[src/rtl/alu_sequencer_pkg.sv]
// Shared encodings for the ALU sequencer and the lab5 datapath ALU.
// State codes are 3 bits wide; op codes match the ALU select inputs.
package alu_sequencer_pkg;

   typedef enum logic [2:0] {
      IDLE   = 3'd0,
      LOAD_A = 3'd1,
      LOAD_B = 3'd2,
      EXEC   = 3'd3,
      WRITE  = 3'd4,
      DONE   = 3'd5
   } seq_state_t;

   localparam logic [1:0] ALU_ADD  = 2'b00;
   localparam logic [1:0] ALU_SUB  = 2'b01;
   localparam logic [1:0] ALU_AND  = 2'b10;
   localparam logic [1:0] ALU_NOTB = 2'b11;

endpackage

[src/rtl/alu_sequencer.sv]
// Control FSM driving the register-file/ALU datapath, one command at a time.
// Optional macro ALU_SEQ_SKIP_A_EN: op NOT-B skips the unused operand-A load.
module alu_sequencer
   import alu_sequencer_pkg::*;
#(
   parameter int REG_IDX_W = 3
) (
   input  logic                 clk,
   input  logic                 reset,
   input  logic                 cmd_valid,
   output logic                 cmd_ready,
   input  logic [1:0]           cmd_op,
   input  logic                 cmd_nowb,
   input  logic [REG_IDX_W-1:0] cmd_rd,
   input  logic [REG_IDX_W-1:0] cmd_rn,
   input  logic [REG_IDX_W-1:0] cmd_rm,
   output logic [REG_IDX_W-1:0] readnum,
   output logic [REG_IDX_W-1:0] writenum,
   output logic                 write,
   output logic                 loada,
   output logic                 loadb,
   output logic                 loadc,
   output logic                 loads,
   output logic [1:0]           ALUop,
   output logic                 done
);

   seq_state_t           r_state;
   seq_state_t           w_next;
   logic [1:0]           r_op;
   logic                 r_nowb;
   logic [REG_IDX_W-1:0] r_rd;
   logic [REG_IDX_W-1:0] r_rn;
   logic [REG_IDX_W-1:0] r_rm;
   logic                 w_hs;

   assign w_hs = cmd_valid & cmd_ready;

   // State register; reset aborts any command in flight.
   always_ff @(posedge clk or posedge reset) begin
      if (reset) begin
         r_state <= IDLE;
      end else begin
         r_state <= w_next;
      end
   end

   // Capture command fields only on the accepting edge.
   always_ff @(posedge clk or posedge reset) begin
      if (reset) begin
         r_op   <= '0;
         r_nowb <= 1'b0;
         r_rd   <= '0;
         r_rn   <= '0;
         r_rm   <= '0;
      end else if (w_hs) begin
         r_op   <= cmd_op;
         r_nowb <= cmd_nowb;
         r_rd   <= cmd_rd;
         r_rn   <= cmd_rn;
         r_rm   <= cmd_rm;
      end
   end

   // Next-state logic.
   always_comb begin
      w_next = r_state;
      unique case (r_state)
         IDLE: begin
            if (w_hs) begin
`ifdef ALU_SEQ_SKIP_A_EN
               if (cmd_op == ALU_NOTB) begin
                  w_next = LOAD_B;
               end else begin
                  w_next = LOAD_A;
               end
`else
               w_next = LOAD_A;
`endif
            end
         end
         LOAD_A: w_next = LOAD_B;
         LOAD_B: w_next = EXEC;
         EXEC: begin
            if (r_nowb) begin
               w_next = DONE;
            end else begin
               w_next = WRITE;
            end
         end
         WRITE:   w_next = DONE;
         DONE:    w_next = IDLE;
         default: w_next = IDLE;
      endcase
   end

   // Moore output decode from the state and captured fields.
   always_comb begin
      cmd_ready = 1'b0;
      readnum   = '0;
      writenum  = '0;
      write     = 1'b0;
      loada     = 1'b0;
      loadb     = 1'b0;
      loadc     = 1'b0;
      loads     = 1'b0;
      ALUop     = 2'b00;
      done      = 1'b0;
      unique case (r_state)
         IDLE: cmd_ready = 1'b1;
         LOAD_A: begin
            readnum = r_rn;
            loada   = 1'b1;
         end
         LOAD_B: begin
            readnum = r_rm;
            loadb   = 1'b1;
         end
         EXEC: begin
            ALUop = r_op;
            loadc = 1'b1;
            loads = 1'b1;
         end
         WRITE: begin
            writenum = r_rd;
            write    = 1'b1;
         end
         DONE:    done = 1'b1;
         default: cmd_ready = 1'b0;
      endcase
   end

endmodule

[config.mk]
export PLATFORM = asap7
export DESIGN_NAME = alu_sequencer
export DESIGN_NICKNAME = d
export VERILOG_FILES = /design/src/rtl/alu_sequencer_pkg.sv /design/src/rtl/alu_sequencer.sv
export SDC_FILE = /design/constraint.sdc
export NUM_CORES = 1
export LEC_CHECK = 0
export ABC_AREA = 0
export BUFFER_PORTS_ARGS = -buffer_cell BUFx4_ASAP7_75t_R
export CAP_MARGIN = 20
export CORE_UTILIZATION = 55
export CORNER = WC
export CTS_BUF_LIST = BUFx4_ASAP7_75t_R
export DETAILED_ROUTE_END_ITERATION = 10
export GPL_TIMING_DRIVEN = 0
export PLACE_DENSITY_LB_ADDON = 0.05
export SLEW_MARGIN = 5
export SYNTH_ARGS = -nofsm -noshare
export SYNTH_HDL_FRONTEND = slang
export SYNTH_SLANG_ARGS = --single-unit
[constraint.sdc]
# times in ps, capacitances in fF
create_clock -name clk -period 795 [get_ports clk]
set_input_delay 39.75 -clock clk [delete_from_list [all_inputs] [get_ports clk]]
set_output_delay 39.75 -clock clk [all_outputs]
set_load 2 [all_outputs]
==> summary.txt, run 1 <==
Largest net degree at the start of global routing - 16
GRT Overall Usage - 7.23%
CTS tree - done
# hold bufs at CTS - 0
Worst path top cell family by delay - buffers and inverters
Adder-cell share of the synthesized area - 0%
TritonCTS Sinks - 15
Fin nets - 157
Cts repair resizes - 0
Initial Utilization - 58.1%
Vias in the first global route - 977
Max Transition Viols Final - 0
Vias - 927
Clock latency on the worst-skew pair - 71 ps
CP required - 755 ps
Synthesized flop and latch total - 15
ANT cells - 0
CP max-delay cell - DFFASRHQNx1
Sequential fraction of the synthesis area - 45.3%
Yosys warnings - 1
Simple-gate share of the synthesized area - 23.8%
Power share of the sequential group - 28.9%
Hold path depth - 2
Crit Path Class - reg -> out
Unique masters post-synth - 17
Clock Power Share - 9.2%
WP data arrival - 406 ps
Status - completed
Post-CTS setup buffer count - 0
Placed Instances - 171
Core Rows - 17
Slowest cell delay on critical path - 102 ps
Synth Instances - 94
Crit end category - primary output
Worst-Margin Slew - 193 ps
Unrepaired setup endpoints after global routing - false
First-pass DRT Iterations - 3
CTS root buffer - BUFx4
PortBufs - 29
Minimum clock period - 446 ps
Antenna viol nets, final - 0
Crit. path cell count - 5
Sw Share - 33.1%
Max Cap Viol - 0
Max Buffers Root-to-Sink - 2
CTS Buf Count - 3
Syn Std Cell Area - 12.5 sq um
P&R area growth vs syn - 39.3%
Skew final - 2.94 ps
Share of layout cells above drive strength 1 - 51.8%
Peak Freq - 2.24 GHz
CTS H-tree lvls - 1
Io pins - 30
Final setup vio count - 0
First-pass GRT wire length - 401 um
Fraction of synthesized cell area in xor and xnor cells - 1.28%
Switching power - 40.9 uW
Maximum VDD drop - 0.00304 V
Via-to-Cell Ratio - 5.30
Reg clk slew, reported paths - 29 ps
Period Utilization, post-route - 56.1%
Post-place setup slack - 438 ps
Worst Hold Class - in -> reg
Crit path cell chain - BUFx6f -> INVx1 -> OR3x1 -> NOR2x1 -> BUFx4
WP buf/inv - 3
Cell Int Power - 82.5 uW
Die area - 45.9 sq um
Die Height - 6.77 um
DRT iter0 DRCs - 14
Min Hold Slack - 11.2 ps
Placer Congestion - 0.484
Grt total ovfl - 0
Largest family of logic cells by synthesized area - simple AND/OR/NAND/NOR gates
Chip width - 6.77 um
HPWL Detailed - 188 um
Pwr per Cell Area - 7080 nW/um^2
Non-Filler Instances - 175
Leakage power - 209 nW
Synth Area per Inst - 0.133 sq um
DR WL/cell - 1.36 um
Combinational share of power - 61.9%
Final wirelength - 238 um
Setup TNS - 0 ps
Final Hold Fails - 0
Remaining DRCs - 0
Compound-Gate Fraction of Synth Area - 15.0%
Core ar. - 21.6 sq um
Setup slack after layout - 349 ps
Worst R2R Path Depth - 5
Rel. slew slack - 39.6%
CP Launch Type - register
Critical path fanouts, max - 10
==> per-stage QoR <==
| step | instance area (sq um) | power, mW | utilization, % |
|---|---|---|---|
| after floorplan | 13.2 | 0.0940 | - |
| after global placement | 17.1 | 0.111 | 79.3 |
| after detailed placement | 17.1 | 0.113 | 79.3 |
| after CTS | 17.5 | 0.124 | 81.0 |
| after global routing | 17.5 | 0.128 | 81.0 |
| final | 17.5 | 0.124 | 81.0 |
==> Yosys cell counts <==
cell / number / area (sq um)
AND2x2: 1 / 0.0875
AND3x1: 10 / 0.875
AND4x2: 1 / 0.117
AOI22x1: 1 / 0.146
BUFx2: 1 / 0.0729
BUFx6f: 6 / 0.875
DFFASRHQNx1: 15 / 5.69
INVx1: 19 / 0.831
NAND2x1: 1 / 0.0875
NAND2x2: 1 / 0.146
NOR2x1: 4 / 0.350
OA21x2: 17 / 1.74
OR2x2: 12 / 1.05
OR3x1: 2 / 0.175
OR4x1: 1 / 0.102
TIEHIx1: 1 / 0.0437
XOR2x2: 1 / 0.160
==> per-layer routing <==
| layer | GRT usage (%) | vias up | routed length [um] |
|---|---|---|---|
| M1 | - | 368 | - |
| M5 | 3.45 | 0 | 15 |
| M6 | 0 | 0 | 0 |
| M7 | 0 | - | 0 |
| M3 | 15.6 | 57 | 128 |
| M4 | 2.60 | 21 | 19 |
| M2 | 13.7 | 481 | 75 |
==> state kept, by name, summed over array words and instances, names as in the netlist <==
signal	count
r_nowb	1
r_op	2
r_rd	3
r_rm	3
r_rn	3
r_state	3
==> final cells by class <==
cell class,instances,area (sq um)
plain buffers,7,0.948
multi-input cells,52,5.03
fillers,106,4.10
well taps,34,0.991
tie cells,15,0.656
inverters,19,0.831
clock buffers,3,0.306
clock inverters,1,0.0583
repair buffers,29,2.96
flip-flops and latches,15,5.69
==> power by group through the flow <==
stage,Combinational (mW),Sequential [mW],Clock (mW)
after floorplan,0.0584,0.0356,0
after global placement,0.0753,0.0359,0
after detailed placement,0.0766,0.0362,0
after CTS,0.0770,0.0358,0.0113
after global routing,0.0800,0.0361,0.0117
final,0.0765,0.0357,0.0113
==> path summary, 6_finish.rpt <==
check / start / end / slack [ps]
setup / recovery: r_state[0] / writenum[1] / 349
setup reg to reg: r_state[0] / r_rd[1] / 475
max in group asynchronous: reset / r_rn[0] / 731
min in group asynchronous: reset / r_op[1] / 27
hold / removal: cmd_rm[0] / r_rm[0] / 11
hold reg to reg: r_nowb / r_state[0] / 110
==> layout by cell type, fill, tap and decap left out, types with 2 or more instances in the layout <==
master,instances
AND3x1,10
BUFx4,32
BUFx6f,6
DFFASRHQNx1,15
INVx1,19
NOR2x1,4
OA21x2,17
OR2x2,12
OR3x1,2
TIEHIx1,15
==> logic make-up (layout without fill, tap and decap cells) <==
kind of cell,count (synthesis),count (layout)
AOI/OAI and AO/OA,18,18
buffers and inverters,26,59
other,1,15
and+or+nand+nor,33,33
DFF,15,15
xor gates and xnor gates,1,1
No activity file was read; power rests on OpenSTA's default activity.
==> run 2, diff against run 1 <==
- ABC_AREA: 0 -> 1
- CORE_ASPECT_RATIO: not set -> 0.6
- clock period: 795 -> 449 ps (I/O delays scaled with it)
==> summary.txt, run 2 <==
Most frequent cells in the layout - 33 x BUFx4, 27 x INVx1, 24 x OAI21x1, 15 x DFFASRHQNx1, 15 x TIEHIx1
HPWL Detailed - 227 um
Period Utilization, post-route - 89.0%
Placer Congestion - 0.482
CTS tree - done
Synth top area cells - DFFASRHQNx1 37%, OAI21x1 18%, NAND2x2 8.5%, INVx1 7.7%, BUFx12f 6.8%
DP Area - 19.8 sq um
CP required - 427 ps
Clock latency on the worst-skew pair - 72 ps
Die Height - 6.10 um
Commonest non-fill, non-tap cell in the layout - BUFx4
CP max-delay cell - DFFASRHQNx1
First-pass GRT wire length - 486 um
Syn Std Cell Area - 15.4 sq um
PortBufs - 29
Core ar. - 25.5 sq um
Cts repair resizes - 0
Post-CTS setup buffer count - 0
Hold Startpoint - cmd_valid
Largest net degree at the start of global routing - 16
Vias - 1044
Slowest cell delay on critical path - 106 ps
Peak Freq - 2.50 GHz
Maximum VDD drop - 0.00264 V
Critical path fanouts, max - 7
Antenna viol nets, final - 0
Max Transition Viols Final - 0
Via-to-Cell Ratio - 5.35
Share of layout cells above drive strength 1 - 43.1%
Final setup vio count - 0
Core Rows - 14
Yosys warnings - 1
ANT cells - 0
FFs w/ async S/R, synth - 100%
Leakage power - 254 nW
Die area - 53.8 sq um
Max Buffers Root-to-Sink - 2
Chip width - 8.83 um
Worst R2R Path Depth - 5
Synth Area per Inst - 0.142 sq um
Io pins - 30
Top cells by count, synth - 27 x INVx1, 24 x OAI21x1, 15 x DFFASRHQNx1
CTS H-tree lvls - 1
GR Util M3 - 16.8%
WP data arrival - 377 ps
Setup TNS - 0 ps
CTS Buf Count - 3
Filler instances - 121
Status - complete, but fails checks
Share of the synthesized area in the top cell type - 37.0%
Ys flop type - DFFASRHQNx1
GRT busiest layer - M3
Fin nets - 183
Crit path cell chain - BUFx12f -> INVx5 -> AND3x2 -> BUFx12f -> NAND2x2 -> NAND2x2 -> BUFx4
Skew final - 3.93 ps
Unique masters post-synth - 22
Yosys top cell by area - DFFASRHQNx1
Total chip power - 230 uW
Min Hold Slack - -0.454 ps
TritonCTS Sinks - 15
CP Launch Type - register
DRT iter0 DRCs - 12
Final wirelength - 275 um
Final Hold Fails - 1
First-pass DRT Iterations - 3
Initial Utilization - 60.3%
Synthesized flop and latch total - 15
M2 Track Usage GR - 13.8%
Top-count cell post-synth - INVx1
Rel. slew slack - 39.0%
CTS root buffer - BUFx4
Worst R2R Start - r_state[0]
Synth Instances - 108
Minimum clock period - 400 ps
Sequential fraction of the synthesis area - 37.0%
DR WL/cell - 1.41 um
Unrepaired setup endpoints after global routing - false
Grt total ovfl - 0
Hold path depth - 3
Crit Path Class - reg -> out
P&R area growth vs syn - 36.9%
Remaining DRCs - 0
Failing checks - hold timing
CP Launch Point - r_state[0]
Reg clk slew, reported paths - 29 ps
# hold bufs at CTS - 12
Crit end category - primary output
M4 GRT Util - 3.52%
Worst-Margin Slew - 195 ps
GRT Overall Usage - 7.35%
Max Cap Viol - 0
Vias in the first global route - 1077
Worst Hold Class - in -> reg
Pwr per Cell Area - 10900 nW/um^2
Final instance area - 21.1 sq um
## run 2: cell count changes after synthesis, sizes merged, moves of 2 or more
cell   before  now
BUF         7    9
OR2        12    0
NAND2       2    9
NAND3       0    2
OA21       17    0
OAI21       0   24
OR3         2    0
INV        19   30
AO21        0    2
## run 2: cell type report
type	count	area [sq um]	area share (%)
Sequential cell	15	5.69	27.0
Clock buffer	4	0.408	1.94
Multi-Input combinational cell	53	6.53	31.0
Timing Repair Buffer	41	3.83	18.2
Inverter	30	1.41	6.72
Buffer	9	1.71	8.10
Tap cell	28	0.816	3.88
Tie cell	15	0.656	3.12
## run 2: final timing paths
kind,slack [ps],end
worst min register to register,97,r_rd[2]
worst max-delay path,49,readnum[1]
worst min-delay path,-0.5,r_state[0]
min in group asynchronous,9,r_rn[2]
worst max register to register,150,r_rm[0]
max in group asynchronous,400,r_rd[0]
## run 2: logic make-up (layout without fill, tap and decap cells)
| group | after synthesis | count (layout) | share of synthesized area [%] |
|---|---|---|---|
| AO/OA/AOI/OAI | 27 | 27 | 20.4 |
| buffers and inverters | 39 | 84 | 20.3 |
| other | 1 | 15 | 0.284 |
| flip-flops | 15 | 15 | 37.0 |
| AND/OR/NAND/NOR | 26 | 26 | 22.1 |
## run 2: power breakdown
group / internal [mW] / switching [mW] / total, mW / leakage, nW
Clock: 0.0125 / 0.00978 / 0.0223 / 6.60
Sequential: 0.0511 / 0.00597 / 0.0571 / 34.1
Combinational: 0.0717 / 0.0789 / 0.151 / 213
Total: 0.135 / 0.0947 / 0.230 / 254
## run 2: critical path, delay by kind of cell (launching register included)
kind | cells | cell delay [ps]
buf+inv | 4 | 122
simple gates | 3 | 75
flops | 1 | 106
## run 2: metrics by stage
step	utilization, %	hold WS, ps	cells	setup WS (ps)
finish	82.5	-0.454	195	49.2
global route	82.5	1.16	195	37.6
CTS	82.5	0.425	195	48.7
detailed placement	77.5	66.8	179	131
global placement	77.5	65.9	179	133
floorplan	-	26.5	122	166
## run 2: layer usage
| metal | share of wire, % | wire length, um |
|---|---|---|
| M2 | 35 | 97 |
| M3 | 54 | 148 |
| M4 | 7.3 | 20 |
| M5 | 3.3 | 9 |
| M6 | 0 | 0 |
| M7 | 0 | 0 |
==> run 3, diff against run 2 <==
- PLACE_DENSITY: not set -> 0.83
- PLACE_DENSITY_LB_ADDON: 0.05 -> not set
==> summary.txt, run 3 (synthesis gave the netlist of run 2 again) <==
Status - completed
Maximum VDD drop - 0.00262 V
Worst R2R Setup Slack - 152 ps
DRT iter0 DRCs - 12
Slowest cell delay on critical path - 106 ps
M4 GRT Util - 2.75%
DR WL/cell - 1.34 um
Unrepaired setup endpoints after global routing - false
HPWL Detailed - 223 um
ANT cells - 0
Non-Filler Instances - 195
Fin nets - 183
P&R area growth vs syn - 36.9%
CP max-delay cell - DFFASRHQNx1
Hold path depth - 3
Rel. slew slack - 37.0%
Crit. path cell count - 7
Clock latency on the worst-skew pair - 70 ps
GR Util M3 - 15.0%
Via-to-Cell Ratio - 5.38
Largest net degree at the start of global routing - 16
Worst path top cell family by delay - buffers and inverters
Core Rows - 14
Most frequent cells in the layout - 33 x BUFx4, 27 x INVx1, 24 x OAI21x1, 15 x DFFASRHQNx1, 15 x TIEHIx1
Core ar. - 25.5 sq um
Placed Instances - 179
M2 Track Usage GR - 13.3%
Max Transition Viols Final - 0
Crit Path Class - reg -> out
Total chip power - 230 uW
CP required - 427 ps
Share of layout cells above drive strength 1 - 43.1%
Chip width - 8.83 um
Remaining DRCs - 0
CTS root buffer - BUFx4
Pwr per Cell Area - 10900 nW/um^2
WP buf/inv - 4
Core Util, Final - 82.5%
Peak Freq - 2.50 GHz
WP data arrival - 377 ps
Critical path fanouts, max - 7
Minimum clock period - 400 ps
Max Cap Viol - 0
Placer Congestion - 0.474
Final wirelength - 262 um
Leakage power - 254 nW
Initial Utilization - 60.3%
Io pins - 30
CTS Buf Count - 3
Grt total ovfl - 0
CTS H-tree lvls - 1
First-pass DRT Iterations - 2
Final Hold Fails - 0
Worst-Margin Slew - 201 ps
PortBufs - 29
Final setup vio count - 0
Die area - 53.8 sq um
Period Utilization, post-route - 89.0%
GRT Overall Usage - 6.77%
TritonCTS Sinks - 15
Cts repair resizes - 0
Worst R2R Path Depth - 5
CP Launch Type - register
Reg clk slew, reported paths - 28 ps
Crit end category - primary output
Vias in the first global route - 1075
CTS tree - done
GRT busiest layer - M3
Die Height - 6.10 um
Filler instances - 121
Setup TNS - 0 ps
Vias - 1050
Antenna viol nets, final - 0
Crit path cell chain - BUFx12f -> INVx5 -> AND3x2 -> BUFx12f -> NAND2x2 -> NAND2x2 -> BUFx4
Commonest non-fill, non-tap cell in the layout - BUFx4
Worst Hold Class - in -> reg
First-pass GRT wire length - 452 um
Max Buffers Root-to-Sink - 2
Skew final - 2.78 ps
[run 3: path summary, 6_finish.rpt]
path                             from    endpoint
max                        r_state[0]  readnum[2]
min                         cmd_valid  r_state[0]
max reg2reg                r_state[0]     r_rd[2]
min reg2reg                   r_op[1]     r_op[1]
max in group asynchronous       reset     r_rm[1]
min in group asynchronous       reset     r_rn[2]
[run 3: per-layer routing]
| metal | wire [um] | share of wire [%] |
|---|---|---|
| M4 | 22 | 8.4 |
| M5 | 10 | 3.8 |
| M7 | 0 | 0 |
| M2 | 94 | 36 |
| M6 | 0 | 0 |
| M3 | 134 | 51 |
[run 3: stage by stage]
stage | hold slack (ps) | cell area (sq um) | setup slack (ps)
after CTS | 4.89 | 21.1 | 49.6
final | 5.00 | 21.1 | 49.3
after global placement | 65.8 | 19.8 | 133
after global routing | 5.26 | 21.1 | 40.0
after floorplan | 26.5 | 16.0 | 166
after detailed placement | 66.6 | 19.8 | 130
[run 3: power by group]
group          switching [mW]  internal (mW)  leakage [nW]
Clock                 0.00939         0.0125          6.60
Combinational          0.0792         0.0717           213
Sequential            0.00596         0.0511          34.1
Total                  0.0946          0.135           254
[run 3: layout make-up]
| type | instances | area (sq um) | area share (%) |
|---|---|---|---|
| Multi-Input combinational cell | 53 | 6.53 | 31.0 |
| Sequential cell | 15 | 5.69 | 27.0 |
| Timing Repair Buffer | 41 | 3.83 | 18.2 |
| Buffer | 9 | 1.71 | 8.10 |
| Inverter | 30 | 1.41 | 6.72 |
| Tap cell | 28 | 0.816 | 3.88 |
| Tie cell | 15 | 0.656 | 3.12 |
| Clock buffer | 4 | 0.408 | 1.94 |
[run 3: worst min-delay path: stages]
cell and delay, ps:
BUFx4 38, NOR2x1 19, NOR2x1 18
[run 3: timing repair]
action                    4_1_cts  5_1_grt
hold buffers                   12        0
hold endpoints to repair       12        0
setup buffers                   0        0
